**src/rtl/addsub_iter_pkg.sv**
```systemverilog
// ============================================================================
// addsub_iter_pkg : shared FSM encoding and default sizing for addsub_iter
// Revision: 1.0
// ============================================================================
`default_nettype none

package addsub_iter_pkg;

    localparam int DEFAULT_WIDTH = 32;
    localparam int DEFAULT_CHUNK = 8;

    typedef enum logic [1:0] {
        IDLE = 2'b00,
        RUN  = 2'b01,
        DONE = 2'b10
    } state_t;

endpackage

`default_nettype wire

```
**src/rtl/bit_inverter.sv**
```systemverilog
// ============================================================================
// bit_inverter : bitwise one's complement of a WIDTH-bit vector
// Revision: 1.0
// ============================================================================
`default_nettype none

module bit_inverter #(
    parameter int WIDTH = 32
) (
    input  logic [WIDTH-1:0] data_i,
    output logic [WIDTH-1:0] data_o
);

    assign data_o = ~data_i;

endmodule

`default_nettype wire

```
**src/rtl/addsub_iter.sv**
```systemverilog
// ============================================================================
// addsub_iter : iterative two's-complement adder/subtractor, CHUNK bits/cycle
// Revision: 1.0
// ============================================================================
`default_nettype none

module addsub_iter
    import addsub_iter_pkg::*;
#(
    parameter int WIDTH = DEFAULT_WIDTH,
    parameter int CHUNK = DEFAULT_CHUNK
) (
    input  logic             clock,
    input  logic             reset,
    input  logic             in_valid,
    output logic             in_ready,
    input  logic [WIDTH-1:0] data_operandA,
    input  logic [WIDTH-1:0] data_operandB,
    input  logic             ctrl_sub,
    output logic             out_valid,
    input  logic             out_ready,
    output logic [WIDTH-1:0] data_result,
    output logic             overflow,
    output logic             isNotEqual,
    output logic             isLessThan
);

    localparam int NCHUNK = WIDTH / CHUNK;
    localparam int KW     = (NCHUNK > 1) ? $clog2(NCHUNK) : 1;

    state_t           state_q, state_d;
    logic [WIDTH-1:0] a_q, a_d;
    logic [WIDTH-1:0] b_q, b_d;
    logic [WIDTH-1:0] acc_q, acc_d;
    logic [WIDTH-1:0] res_q, res_d;
    logic             carry_q, carry_d;
    logic             sub_q, sub_d;
    logic             ovf_q, ovf_d;
    logic             ne_q, ne_d;
    logic             lt_q, lt_d;
    logic [KW-1:0]    k_q, k_d;

    logic [WIDTH-1:0] w_b_inv;
    logic [WIDTH-1:0] w_b_sel;
    logic [CHUNK-1:0] w_a_chunk;
    logic [CHUNK-1:0] w_b_chunk;
    logic [CHUNK:0]   w_sum;
    logic             w_c_msb;
    logic             w_last;

    bit_inverter #(
        .WIDTH (WIDTH)
    ) u_bit_inverter (
        .data_i (data_operandB),
        .data_o (w_b_inv)
    );

    assign w_b_sel   = ctrl_sub ? w_b_inv : data_operandB;

    assign w_a_chunk = a_q[k_q*CHUNK +: CHUNK];
    assign w_b_chunk = b_q[k_q*CHUNK +: CHUNK];
    assign w_sum     = {1'b0, w_a_chunk} + {1'b0, w_b_chunk} + {{CHUNK{1'b0}}, carry_q};
    // Carry into the chunk's top bit recovered from its sum bit and operands.
    assign w_c_msb   = w_a_chunk[CHUNK-1] ^ w_b_chunk[CHUNK-1] ^ w_sum[CHUNK-1];
    assign w_last    = (k_q == KW'(NCHUNK - 1));

    always_comb begin
        state_d = state_q;
        a_d     = a_q;
        b_d     = b_q;
        acc_d   = acc_q;
        res_d   = res_q;
        carry_d = carry_q;
        sub_d   = sub_q;
        ovf_d   = ovf_q;
        ne_d    = ne_q;
        lt_d    = lt_q;
        k_d     = k_q;

        case (state_q)
            IDLE: begin
                if (in_valid) begin
                    a_d     = data_operandA;
                    b_d     = w_b_sel;
                    carry_d = ctrl_sub;
                    sub_d   = ctrl_sub;
                    k_d     = '0;
                    acc_d   = '0;
                    state_d = RUN;
                end
            end
            RUN: begin
                acc_d[k_q*CHUNK +: CHUNK] = w_sum[CHUNK-1:0];
                carry_d = w_sum[CHUNK];
                k_d     = k_q + 1'b1;
                if (w_last) begin
                    ovf_d   = w_c_msb ^ w_sum[CHUNK];
                    res_d   = acc_d;
                    ne_d    = sub_q & (|acc_d);
                    lt_d    = sub_q & (acc_d[WIDTH-1] ^ ovf_d);
                    state_d = DONE;
                end
            end
            DONE: begin
                if (out_ready) begin
                    state_d = IDLE;
                end
            end
            default: state_d = IDLE;
        endcase
    end

    always_ff @(posedge clock or posedge reset) begin
        if (reset) begin
            state_q <= IDLE;
            a_q     <= '0;
            b_q     <= '0;
            acc_q   <= '0;
            res_q   <= '0;
            carry_q <= 1'b0;
            sub_q   <= 1'b0;
            ovf_q   <= 1'b0;
            ne_q    <= 1'b0;
            lt_q    <= 1'b0;
            k_q     <= '0;
        end else begin
            state_q <= state_d;
            a_q     <= a_d;
            b_q     <= b_d;
            acc_q   <= acc_d;
            res_q   <= res_d;
            carry_q <= carry_d;
            sub_q   <= sub_d;
            ovf_q   <= ovf_d;
            ne_q    <= ne_d;
            lt_q    <= lt_d;
            k_q     <= k_d;
        end
    end

    assign in_ready    = (state_q == IDLE);
    assign out_valid   = (state_q == DONE);
    assign data_result = res_q;
    assign overflow    = ovf_q;
    assign isNotEqual  = ne_q;
    assign isLessThan  = lt_q;

endmodule

`default_nettype wire

```
**config.mk**
```make
export PLATFORM = ihp-sg13g2
export DESIGN_NAME = addsub_iter
export DESIGN_NICKNAME = d
export VERILOG_FILES = /design/src/rtl/addsub_iter_pkg.sv /design/src/rtl/bit_inverter.sv /design/src/rtl/addsub_iter.sv
export SDC_FILE = /design/constraint.sdc
export NUM_CORES = 1
export LEC_CHECK = 0
export BUFFER_PORTS_ARGS = -buffer_cell sg13g2_buf_2
export CAP_MARGIN = 40
export CORE_UTILIZATION = 51
export DETAILED_ROUTE_END_ITERATION = 16
export PLACE_DENSITY = 0.77
export SYNTH_ARGS = -nofsm -noshare
export SYNTH_HDL_FRONTEND = slang
export SYNTH_SLANG_ARGS = --single-unit
export TNS_END_PERCENT = 1
```
**constraint.sdc**
```tcl
create_clock -name clock -period 2.6 [get_ports clock]
set_input_delay 0.26 -clock clock [delete_from_list [all_inputs] [get_ports clock]]
set_output_delay 0.26 -clock clock [all_outputs]
set_load 0.01 [all_outputs]
```
-- After elaboration in Yosys (flattened, before gate mapping)
Cells that the tools add are included.
Widths: inputs -> output; s select.
- reductions and logical operators: 7
- eq/ne operators: 6
- add/subtract/negate cells: 4
- bitwise gates (word level): 7
- shifts and indexed selects: 4
- mux-type cells: 12
- operators by type and width (kind ; number):
    $mux 32 ; 2
    $pmux 32 s2 ; 1
    $shiftx 32x6->8 ; 2
    $neg 5->34 ; 1
    $shift 8x34->32 const A ; 1
    $shiftx 8x34->32 ; 1
    $bwmux 32 ; 1
    $not 32->32 ; 1
    $reduce_or 32->1 ; 1
    $add 8x8->9 ; 1
    $add 9x1->9 ; 1
    $mux 2 ; 4
    $pmux 2 s3 ; 1
    $reduce_and 2->1 ; 3
    $eq 2x2->1 const B ; 2
    $ne 2x2->1 const B ; 2
    $pmux 2 s2 ; 1
    $xor 1x1->1 ; 4
    $reduce_and 3->1 ; 1
    $add 2x1->2 const B ; 1
    $and 1x1->1 ; 2
    $eq 2x1->1 const B ; 1
    $logic_not 2->1 ; 1
    $ne 2x1->1 const B ; 1
    3 further kinds ; 3
- output and inout bits: 37
- bits in registers: 137
- input port bits: 69
- word-level logic and storage cells: 51

-- Depth between registers and ports, before layout
Gate-level depths: netlist (run 1).
- depth after elaboration: 7
- gate-level depth with buffers: 12
- gate-level depth less buffers: 9

-- By module
A second synthesis (run 1) with hierarchy kept.
- cells, all modules: 670
- area, all modules: 12297.9 µm²
- modules (own cells, without submodules) (module ; area an instance (µm²) ; cells an instance ; sequential area each (µm²) ; instances):
    addsub_iter ; 12065.6 ; 638 ; 6466.5 ; 1
    bit_inverter ; 232.2 ; 32 ; 0.0 ; 1

-- Least setup slack after synthesis (run 1)
OpenSTA, ideal clock, no wires.
- kind: reg2reg
- from: reg k_q[1]
- to: reg ne_q, in the netlist isNotEqual
- path slack: 0.941 ns
- buffers on the path: 2
- setup time: 0.122 ns
- arrival time: 1.537 ns
- cell stages (with the launch flop): 12
- period minus slack after synthesis: 1.659 ns
- data required time: 2.478 ns
- cells stage by stage: dfrbpq_1 buf_4 buf_4 mux2_1 o21ai_1 a21oi_1 nor4_1 and4_1 and3_1 and3_1 and4_1 a21oi_2
- word-level cells in the longest chain between the ends: 7
- elaborated cells between the ends (all ways): 12
- classes of those cells: add/sub (3); eq/ne (1); shift (4); mux (1); bitwise (1); reduce/logical (2)
- RTL lines (item ; RTL line ; RTL):
    start, declared ; addsub_iter.sv:41 ; logic [KW-1:0] k_q, k_d;
    start signal, assigned ; addsub_iter.sv:137 ; k_q <= k_d;
    $shiftx 32x6->8, on equally long branches ; addsub_iter.sv:60, addsub_iter.sv:61 ;
    $add 8x8->9 ; addsub_iter.sv:62 ; assign w_sum = {1'b0, w_a_chunk} + {1'b0, w_b_chunk} + {{CHUNK{1'b0}}, carry_q};
    $add 9x1->9 ; addsub_iter.sv:62 ;
    $shiftx 8x34->32 ; addsub_iter.sv:93 ; acc_d[k_q*CHUNK +: CHUNK] = w_sum[CHUNK-1:0];
    $bwmux 32 ; addsub_iter.sv:93 ;
    $reduce_or 32->1 ; addsub_iter.sv:99 ; ne_d = sub_q & (|acc_d);
    $and 1x1->1 ; addsub_iter.sv:99 ;
    end signal, assigned ; addsub_iter.sv:135 ; ne_q <= ne_d;
    end, declared ; addsub_iter.sv:39 ; logic ne_q, ne_d;
Several ways; a longest one is shown, not always the timed one.
A chain may end at the register's enable or synchronous reset.

-- Worst setup path in the final report (run 1)
- from: reg k_q[0]
- to: reg ne_q, in the netlist isNotEqual
The elaborated chain is that of the path after synthesis.

==> results.md, run 1 <==
- Status: finished, violations left
- Failing checks: max-fanout violations
- Sequential fraction of the synthesis area: 54.21%
- WL Metal3: 9716 µm
- Post-Syn Nets: 672
- CP peak stage delay: 390 ps
- First-pass GRT wire length: 36610 µm
- Worst setup SP type: flop
- Required time worst endpoint: 2850 ps
- Setup-failing EPs final: 0
- Post-synthesis instance area: 11930 µm²
- CP cell instances: buf_1 > mux4_1 > and2_1 > a21o_1 > nor2_1 > xnor2_1 > and3_1 > and4_1 > a21oi_2
- Final wirelength: 23650 µm
- Core area: 23080 µm²
- DRT iter0 DRCs: 333
- Max Slew Vio Count: 0
- Post-DRT Antenna Nets: 0
- Clock buffer depth: 3
- Delay-heaviest family, CP: simple AND/OR/NAND/NOR gates
- Starting Density: 51.68%
- Synth cell types: 37
- H-tree Lvls: 5
- Worst-path fanout max: 8
- Nets: 850
- Setup TNS: 0 ps
- FF-to-FF setup slack: 470 ps
- Hold Path End: state_q[1]
- Max-fanout violation count: 1
- Place WS: 520.7 ps
- Period utilization: 81.93%
- Setup Buffers After CTS: 0
- GRT Resource Usage Total: 9.048%
- Die height: 187.9 µm
- RePlAce Congestion: 0.5584
- Critical R2R Launch: k_q[0]
- Hold Buf Count CTS: 0
- Worst Hold Path Cells: 2
- Total number of vias: 5065
- ANT cells: 0
- TritonCTS clock tree: built
- Max Clock Freq: 469.5 MHz
- DR DRC count: 0
- Top routing layer used: Metal4
- Wl on Metal2: 12840 µm
- Share of cells above drive strength 1: 21.33%
- Num CTS Buffers: 49
- Worst hold start: out_ready
- Die area: 35320 µm²
- Placed wire-length estimate: 18130 µm
- Clk_skew: 11.76 ps
- IO Count: 106
- Buf/Inv on CP: 1
- Yosys warning count: 1
- Number of core rows: 40
- Layout overhead on the synthesized area: 21.37%
- Reg2reg path depth: 9
- Hold Path Class: in -> reg
- Min Tclk post-route: 2130 ps
- Maxcap violations: 0
- Slowest cell on crit path: mux4_1
- R2R Path End: isNotEqual
- CP Capture Type: flop
- Worst-Margin Slew: 389.5 ps
- Crit Path Class: reg -> reg
- Congestion Overflow GR: 0
- RSZ-0062 raised after global routing: false
- Post-route setup slack: 469.9 ps
- DR pass1 iterations: 4
- Latest clock arrival within the worst-skew pair: 370 ps
- Final Hold Vio Count: 0
- Maximum number of pins on one net before global-route repair: 17
- Initial antenna violation count: 0
- Number of global-route vias before repair: 5188
- Die width: 187.9 µm
- CTS sink count: 132
- Clock-pin slew on the worst setup and hold paths: 20 ps
- Synth Instances: 603
- CTS resizes: 0
- N_taps: 0
- Slew HR: 84.47%
- CP Data Arrival Time: 2380 ps
- CTS root buffer: buf_8
- Avg WL per Cell: 30.21 µm
- Port bufs: 105
- Routed vias/inst: 6.469
- #FFs+latches synth: 132
- Routed wl Metal4: 1101 µm
- Syn_area_per_cell: 19.78 µm²
## cell usage in the layout (no fill, tap or decap), types with 6 or more instances in the layout
master / n
dfrbpq_1: 132
buf_2: 107
nand2_1: 92
o21ai_1: 78
mux2_1: 57
buf_1: 56
xnor2_1: 41
buf_8: 33
nor2_1: 27
a21o_1: 19
mux4_1: 16
a21oi_1: 16
buf_16: 16
inv_1: 13
and2_1: 11
or2_1: 9
nand3_1: 8
nand2b_1: 7
xor2_1: 6
## cells in the mapped netlist (all sizes together)
library cell | instances | area share [%]
dfrbpq | 132 | 54
nand2 | 92 | 5.6
o21ai | 78 | 5.9
mux2 | 57 | 8.7
xnor2 | 41 | 5.0
buf | 36 | 3.0
nor2 | 29 | 1.8
a21o | 20 | 2.1
a21oi | 19 | 1.6
mux4 | 16 | 5.1
and2 | 12 | 0.93
inv | 11 | 0.52
or2 | 10 | 0.78
nand3 | 8 | 0.61
nand2b | 7 | 0.53
xor2 | 6 | 0.73
a22oi | 4 | 0.36
nand3b | 4 | 0.43
nor2b | 4 | 0.30
nor3 | 4 | 0.37
and3 | 3 | 0.32
a221oi | 2 | 0.24
and4 | 2 | 0.24
nand4 | 2 | 0.18
nor4 | 2 | 0.18
or3 | 1 | 0.11
or4 | 1 | 0.12
## layer usage
layer	track usage (%)	up-vias
Metal2	24.03	2332
Metal3	12.93	153
Metal4	0.5907	0
Metal1	-	2580
Metal5	0	-
## worst max path at each step
stage / from / endpoint / slack [ps] / depth (start not counted)
6_report: k_q[0] / isNotEqual / 470 / 9
5_1_grt: k_q[0] / isNotEqual / 310 / 10
4_1_cts: k_q[0] / isNotEqual / 510 / 9
3_5_place_dp: k_q[0] / isNotEqual / 520 / 9
3_3_place_gp: k_q[0] / isNotEqual / 600 / 10
2_1_floorplan: k_q[1] / isNotEqual / 940 / 11
## flip-flops by register name, indices dropped and copies added (netlist names)
name and count:
acc_q 27, state_q 2, a_q 32, sub_q 1
isLessThan 1, data_result 32, b_q 32, carry_q 1
isNotEqual 1, k_q 2, overflow 1
## worst reg2reg max path, stage delays in order, from the launching register on
cell and delay [ps]:
dfrbpq_1 220, buf_1 350, mux4_1 400, and2_1 120
a21o_1 150, nor2_1 130, xnor2_1 250, and3_1 180
and4_1 160, a21oi_2 60
## through the flow
step	cells	utilization (%)	instance area, µm²	hold slack, ps
global route	783	62.73	14480	11.15
finish	783	62.73	14480	46.58
floorplan	603	-	11930	262.0
global placement	730	56.12	12950	271.2
CTS	783	62.73	14480	33.21
detailed placement	730	56.12	12950	276.5
## cells by family after synthesis
group	Yosys count	synth area share [%]
AND/OR/NAND/NOR	181	12.52
flip-flops	132	54.21
buffers and inverters	47	3.499
XOR/XNOR	47	5.720
multiplexers	73	13.78
AO/OA/AOI/OAI	123	10.27
## layout make-up
| class | instances | area (µm²) |
|---|---|---|
| Inverter | 11 | 63.50 |
| Sequential cell | 132 | 6467 |
| Multi-Input combinational cell | 424 | 5044 |
| Clock inverter | 4 | 21.77 |
| Fill cell | 1089 | 8602 |
| Clock buffer | 49 | 1504 |
| Timing Repair Buffer | 163 | 1377 |
Power of run 1 is left out: the tool's default activity adds up to more than one toggle a clock period on the data nets, which glitch-free logic cannot reach.
==> run 2: changes to the inputs <==
Settings changed: CORE_UTILIZATION 51 to 57, PLACE_DENSITY 0.77 to 0.82.
Clock period 2.6 ns to 2.1 ns, I/O delays scaled along.
==> run 2 against run 1 <==
Against the previous run: design area rose by 3.0%; critical endpoint unchanged; maximum frequency is 7.2% higher; the flow still finishes with violations (max-fanout violations); critical path type unchanged; via count grew 5.0%.
==> results.md, run 2 (same netlist as run 1, synthesis figures left out) <==
- Max Clock Freq: 503.1 MHz (+7.2%)
- ANT cells: 0 (unchanged)
- Worst-path fanout max: 8 (unchanged)
- Initial antenna violation count: 0 (unchanged)
- First-pass GRT wire length: 37120 µm (+1.4%)
- TritonCTS clock tree: built
- CTS sink count: 132 (unchanged)
- Top cell by count, worst path: a21oi_2
- Number of global-route vias before repair: 5316 (+2.5%)
- Latest clock arrival within the worst-skew pair: 380 ps (about the same)
- N_taps: 0 (unchanged)
- Reg area: 6467 µm² (unchanged)
- Status: finished, violations left
- Hold Path Class: in -> reg
- Min Tclk post-route: 1988 ps (-142.5 ps)
- RePlAce Congestion: 0.5587 (about the same)
- Core area: 20140 µm² (-13%)
- Maxcap violations: 0 (unchanged)
- Slowest cell on crit path: dfrbpq_1
- Share of cells above drive strength 1: 21.23% (-0.10 points)
- Avg WL per Cell: 29.72 µm (-1.6%)
- CP cell instances: buf_8 > mux4_1 > a22oi_1 > and2_2 > a21oi_2 > nor2_1 > xnor2_1 > and3_1 > and4_1 > a21oi_2
- DRT iter0 DRCs: 366 (+9.9%)
- Die width: 179.7 µm (-4.4%)
- IO Count: 106 (unchanged)
- # fillers: 842 (-23%)
- Layout overhead on the synthesized area: 24.99%
- Final wirelength: 24230 µm (+2.4%)
- Worst-Margin Slew: 359.4 ps (-30.13 ps)
- Maximum number of pins on one net before global-route repair: 17 (unchanged)
- Die area: 32280 µm² (-8.6%)
- Most frequent cells in the layout: 132 x dfrbpq_1, 110 x buf_2, 92 x nand2_1
- Setup-failing EPs final: 0 (unchanged)
- Total number of vias: 5318 (+5.0%)
- WL Metal3: 9600 µm (-1.2%)
- Slew HR: 85.67% (+1.2 points)
- Failing checks: max-fanout violations
- Port bufs: 105 (unchanged)
- Clk_skew: 21.96 ps (+10.20 ps)
- Congestion Overflow GR: 0 (unchanged)
- DR pass1 iterations: 5 (+1)
- DR DRC count: 0 (unchanged)
- Clock-pin slew on the worst setup and hold paths: 30 ps (about the same)
- Die height: 179.7 µm (-4.4%)
- Multi-input gate area: 5044 µm² (unchanged)
- H-tree Lvls: 5 (unchanged)
- Number of core rows: 37 (-7.5%)
- Required time worst endpoint: 2360 ps (-490 ps)
- Commonest non-fill, non-tap cell in the layout: dfrbpq_1
- CP peak stage delay: 310 ps (-80 ps)
- Period utilization: 94.65% (+13 points)
- Placed wire-length estimate: 18180 µm (+0.29%)
- Starting Density: 59.23% (+7.5 points)
- RSZ-0062 raised after global routing: false
- Max-fanout violation count: 1 (unchanged)
- CTS resizes: 0 (unchanged)
- CP Data Arrival Time: 2250 ps (-130 ps)
- Nets: 882 (+3.8%)
- Num CTS Buffers: 49 (unchanged)
- Max Slew Vio Count: 0 (unchanged)
- CTS root buffer: buf_8
- Final Hold Vio Count: 0 (unchanged)
- Setup TNS: 0 ps (unchanged)
- Routed wl Metal4: 1270 µm (+15%)
- Crit Path Class: reg -> reg
- Clock buffer depth: 3 (unchanged)
- CP Capture Type: flop
- GRT Resource Usage Total: 10.23% (+1.2 points)
- Routed vias/inst: 6.525 (+0.87%)
- Wl on Metal2: 13340 µm (+3.9%)
- Worst setup SP type: flop
- Post-DRT Antenna Nets: 0 (unchanged)
run 2: changes by cell type in the layout (fill, tap and decap cells not counted), sizes merged:
cell | before | now
buf | 212 | 226
dlygate4sd3 | 0 | 18
run 2: critical path, delay by kind of cell (launching register included):
kind | cells | cell delay, ps
buffers and inverters | 1 | 160
flip-flops | 1 | 310
AND/OR/NAND/NOR | 4 | 620
multiplexers | 1 | 300
AO/OA/AOI/OAI | 3 | 230
XOR/XNOR | 1 | 250
run 2: metrics by stage:
stage / hold WS (ps) / cells / cell area [µm²] / setup WS [ps] / utilization (%)
final: 40.25 / 815 / 14910 / 112.4 / 74.03
after global routing: 1.326 / 815 / 14910 / 3.225 / 74.03
after CTS: 8.791 / 798 / 14630 / 98.88 / 72.65
after detailed placement: 277.5 / 744 / 13090 / 96.73 / 64.99
after global placement: 275.1 / 744 / 13090 / 203.1 / 64.99
after floorplan: 262.0 / 603 / 11930 / 441.2 / -
run 2: timing repair:
item	in CTS	in global routing
hold endpoints to repair	1	17
setup buffers	0	0
hold buffers	1	17
run 2: per-layer routing:
layer | GRT usage [%] | vias up | part of all wire [%]
Metal3 | 14.61 | 220 | 40
Metal1 | - | 2641 | -
Metal2 | 27.09 | 2453 | 55
Metal4 | 0.6011 | 4 | 5.2
Metal5 | 0 | - | 0.062
run 2: layout make-up:
cell class	instances	area share, %
Sequential cell	132	43.37
Multi-Input combinational cell	424	33.83
Timing Repair Buffer	195	12.13
Clock buffer	49	10.09
Inverter	11	0.4259
Clock inverter	4	0.1460
run 2: path summary, 6_finish.rpt:
kind                                    from         end  slack [ps]  cells after the start
max                                   k_q[0]  isNotEqual         110                     10
min                        data_operandA[19]     a_q[19]          40                      2
max reg2reg                           k_q[0]  isNotEqual         110                     10
min reg2reg                          b_q[23]     b_q[23]         290                      2
max in group asynchronous              reset   acc_q[17]        1280                      5
min in group asynchronous              reset  isLessThan         130                      2
Power of run 2 is left out for the same reason.
==> run 3: changes to the inputs <==
Settings changed: ABC_AREA set to 1.
==> run 3 against run 2 <==
Against the previous run: the run ends with max-fanout violations, negative setup slack unresolved; hold slack worse by 8.6 ps; synthesized cell count is 20% higher; clock skew fell by 11 ps; synthesized area grew 1.4%; utilization down 0.13 points; via count up 16%; design area increased by 3.6%; first-iteration DRC count rose by 18%; register-to-register slack worse by 250 ps; global-route usage rose by 0.62 points; critical path depth is 12 higher.
==> results.md, run 3 <==
- Status: finished, violations left
- Failing checks: max-fanout violations, negative setup slack
- Initial antenna violation count: 0 (unchanged)
- FF-to-FF setup slack: -130 ps (-250 ps)
- Delay-heaviest family, CP: simple AND/OR/NAND/NOR gates
- Period utilization: 106.4% (+12 points)
- Fin area: 15440 µm² (+3.6%)
- Buf/Inv on CP: 1 (unchanged)
- TritonCTS clock tree: built
- Top cell type's share of synthesized area: 55.47% (+1.3 points)
- Crit Path Class: reg -> reg
- Post-Syn Nets: 793 (+18%)
- Nets: 1049 (+19%)
- DR pass1 iterations: 5 (unchanged)
- CP Data Arrival Time: 2470 ps (+220 ps)
- Clock-pin slew on the worst setup and hold paths: 30 ps (about the same)
- CP Capture Type: flop
- RePlAce Congestion: 0.5422 (-3.0%)
- GRT Resource Usage Total: 10.85% (+0.62 points)
- Layout overhead on the synthesized area: 27.59%
- Top cell by count, worst path: nand2_2
- Die width: 180.7 µm (+0.58%)
- Slew HR: 88.75% (+3.1 points)
- Worst setup SP type: flop
- R2R Path End: isLessThan
- Worst-Margin Slew: 282.1 ps (-77.24 ps)
- Hold Buf Count CTS: 0 (-1)
- Synth cell types: 23 (-38%)
- DRT iter0 DRCs: 431 (+18%)
- Die height: 180.7 µm (+0.58%)
- Starting Density: 57.92% (-1.3 points)
- Final Hold Vio Count: 0 (unchanged)
- Max Clock Freq: 447.7 MHz (-11%)
- Worst-path fanout max: 7 (-1)
- Area leader, netlist: dfrbpq_1
- #FFs+latches synth: 137 (+3.8%)
- Latest clock arrival within the worst-skew pair: 370 ps (about the same)
- Clk_skew: 11.41 ps (-10.55 ps)
- Max-fanout violation count: 1 (unchanged)
- Post-DRT Antenna Nets: 0 (unchanged)
- Share of cells above drive strength 1: 21.68% (+0.45 points)
- Min Tclk post-route: 2234 ps (+246.1 ps)
- Maxcap violations: 0 (unchanged)
- Number of core rows: 38 (+2.7%)
- H-tree Lvls: 5 (unchanged)
- Final wirelength: 26900 µm (+11%)
- Reg2reg path depth: 22 (+12)
- Worst Hold Path Cells: 3 (+1)
- IO Count: 106 (unchanged)
- Synth area leaders: dfrbpq_1 55%, nand2_1 8.8%, o21ai_1 7.6%, mux2_1 5.2%, xnor2_1 4.6%
- Hold Path Class: in -> reg
- Critical R2R Launch: k_q[0]
- Final core utilization: 73.90% (-0.13 points)
- Port bufs: 105 (unchanged)
- CP peak stage delay: 220 ps (-90 ps)
- RSZ-0062 raised after global routing: true
- CP cell instances: buf_1 > nor2_2 > nand2_2 > o21ai_1 > nor2_2 > xnor2_1 > o21ai_1 > nand2_2 > nand2_2 > nand2_2 > nand2_2 > nand2_2 > nand2_2 > nand2_2 > nand2_2 > nand2_2 > nand2_2 > nand2_2 > o21ai_1 > nand2b_1 > nand3_1 > o21ai_1
- Number of global-route vias before repair: 6105 (+15%)
- Most frequent cells in the layout: 135 x nand2_1, 135 x dfrbpq_1, 129 x buf_1
- Required time worst endpoint: 2340 ps (-20 ps)
- Top-count cell post-synth: nand2_1
- Yosys warning count: 1 (unchanged)
- Clock buffer depth: 3 (unchanged)
- Post-placement cell area: 13610 µm² (+4.0%)
- Synth Instances: 724 (+20%)
- N_taps: 0 (unchanged)
- Num CTS Buffers: 49 (unchanged)
- Setup-failing EPs final: 11 (+11)
- Hold Path End: a_q[9]
- Sequential fraction of the synthesis area: 55.47% (+1.3 points)
- Die area: 32650 µm² (+1.2%)
- Worst hold start: data_operandA[9]
- Worst hold margin: 31.60 ps (-8.646 ps)
- Top cells by count, synth: 147 x nand2_1, 137 x dfrbpq_1, 101 x o21ai_1
- Placed wire-length estimate: 19370 µm (+6.6%)
- Post-synthesis instance area: 12100 µm² (+1.4%)
- DR DRC count: 0 (unchanged)
- First-pass GRT wire length: 41290 µm (+11%)
- Most common flop cell mapped by yosys: dfrbpq_1
- Max Slew Vio Count: 0 (unchanged)
- Total number of vias: 6143 (+16%)
- # fillers: 823 (-2.3%)
- Congestion Overflow GR: 0 (unchanged)
- Syn_area_per_cell: 16.71 µm² (-16%)
- ANT cells: 0 (unchanged)
- Maximum number of pins on one net before global-route repair: 17 (unchanged)
- Slowest cell on crit path: dfrbpq_2
- CTS root buffer: buf_8
- Post-route setup slack: -133.6 ps (-246.1 ps)
- Avg WL per Cell: 27.26 µm (-8.3%)
- Core area: 20890 µm² (+3.7%)
- CTS sink count: 137 (+3.8%)
- Routed vias/inst: 6.224 (-4.6%)
==> run 3: cell types whose count changed in the layout (fill, tap and decap cells not counted), sizes merged, moves of 16 or more <==
cell	before	now
mux2	57	35
a22oi	4	20
nor2	29	54
o21ai	78	101
inv	15	61
a21o	20	0
mux4	16	0
dlygate4sd3	18	0
buf	226	293
nand3	8	29
nand2	92	161
==> run 3: kinds of logic after synthesis <==
| family | synth area share (%) |
|---|---|
| DFF | 55.47 |
| xor gates and xnor gates | 5.039 |
| muxes | 5.248 |
| AOI/OAI and AO/OA | 11.36 |
| and+or+nand+nor | 17.65 |
| buffers and inverters | 5.233 |
==> run 3: what timing repair did <==
item                       in CTS  in global routing
pin swaps                       4                 18
setup buffers                   8                 12
setup endpoints to repair       8                 20
gates resized for setup         5                 27
hold endpoints to repair        0                  0
==> run 3: cell type report <==
cell class                 count  area (µm²)  share of cell area (%)
sequential                   137        6715                   43.50
multi-input combinational    496        4866                   31.52
timing repair buffer         244        1996                   12.93
clock buffer                  49        1504                   9.743
inverter                      52       308.4                   1.998
clock inverter                 9       48.99                  0.3173
==> run 3: worst register-to-register path, delay by kind of cell (launching register included) <==
kind	cells	stage delay (ps)
simple gates	16	1250
compound gates	4	390
flops	1	220
xor+xnor	1	150
buf+inv	1	100
==> run 3: worst max-delay path by stage <==
stage,startpoint,to,slack [ps],depth (start not counted)
floorplan,k_q[0],isNotEqual,230,21
global placement,k_q[1],isNotEqual,20,24
detailed placement,k_q[0],isNotEqual,-90,20
CTS,k_q[1],isLessThan,6,23
global route,k_q[1],isLessThan,-280,22
finish,k_q[0],isLessThan,-130,22
==> run 3: per-layer routing <==
layer | global-route usage (%) | vias up | routed length, µm
Metal1 | - | 3015 | -
Metal3 | 15.78 | 300 | 11090
Metal2 | 28.29 | 2824 | 13700
Metal5 | 0 | - | 11
Metal4 | 0.9025 | 4 | 2097
==> run 3: per-stage QoR <==
step	std cells	setup WS [ps]	TNS [ps]
after floorplan	724	229.8	0
after global placement	909	21.73	0
after detailed placement	909	-88.38	-151.5
after CTS	975	6.222	0
after global routing	987	-281.3	-2982
final	987	-133.6	-794.4
Power of run 3 is left out for the same reason.
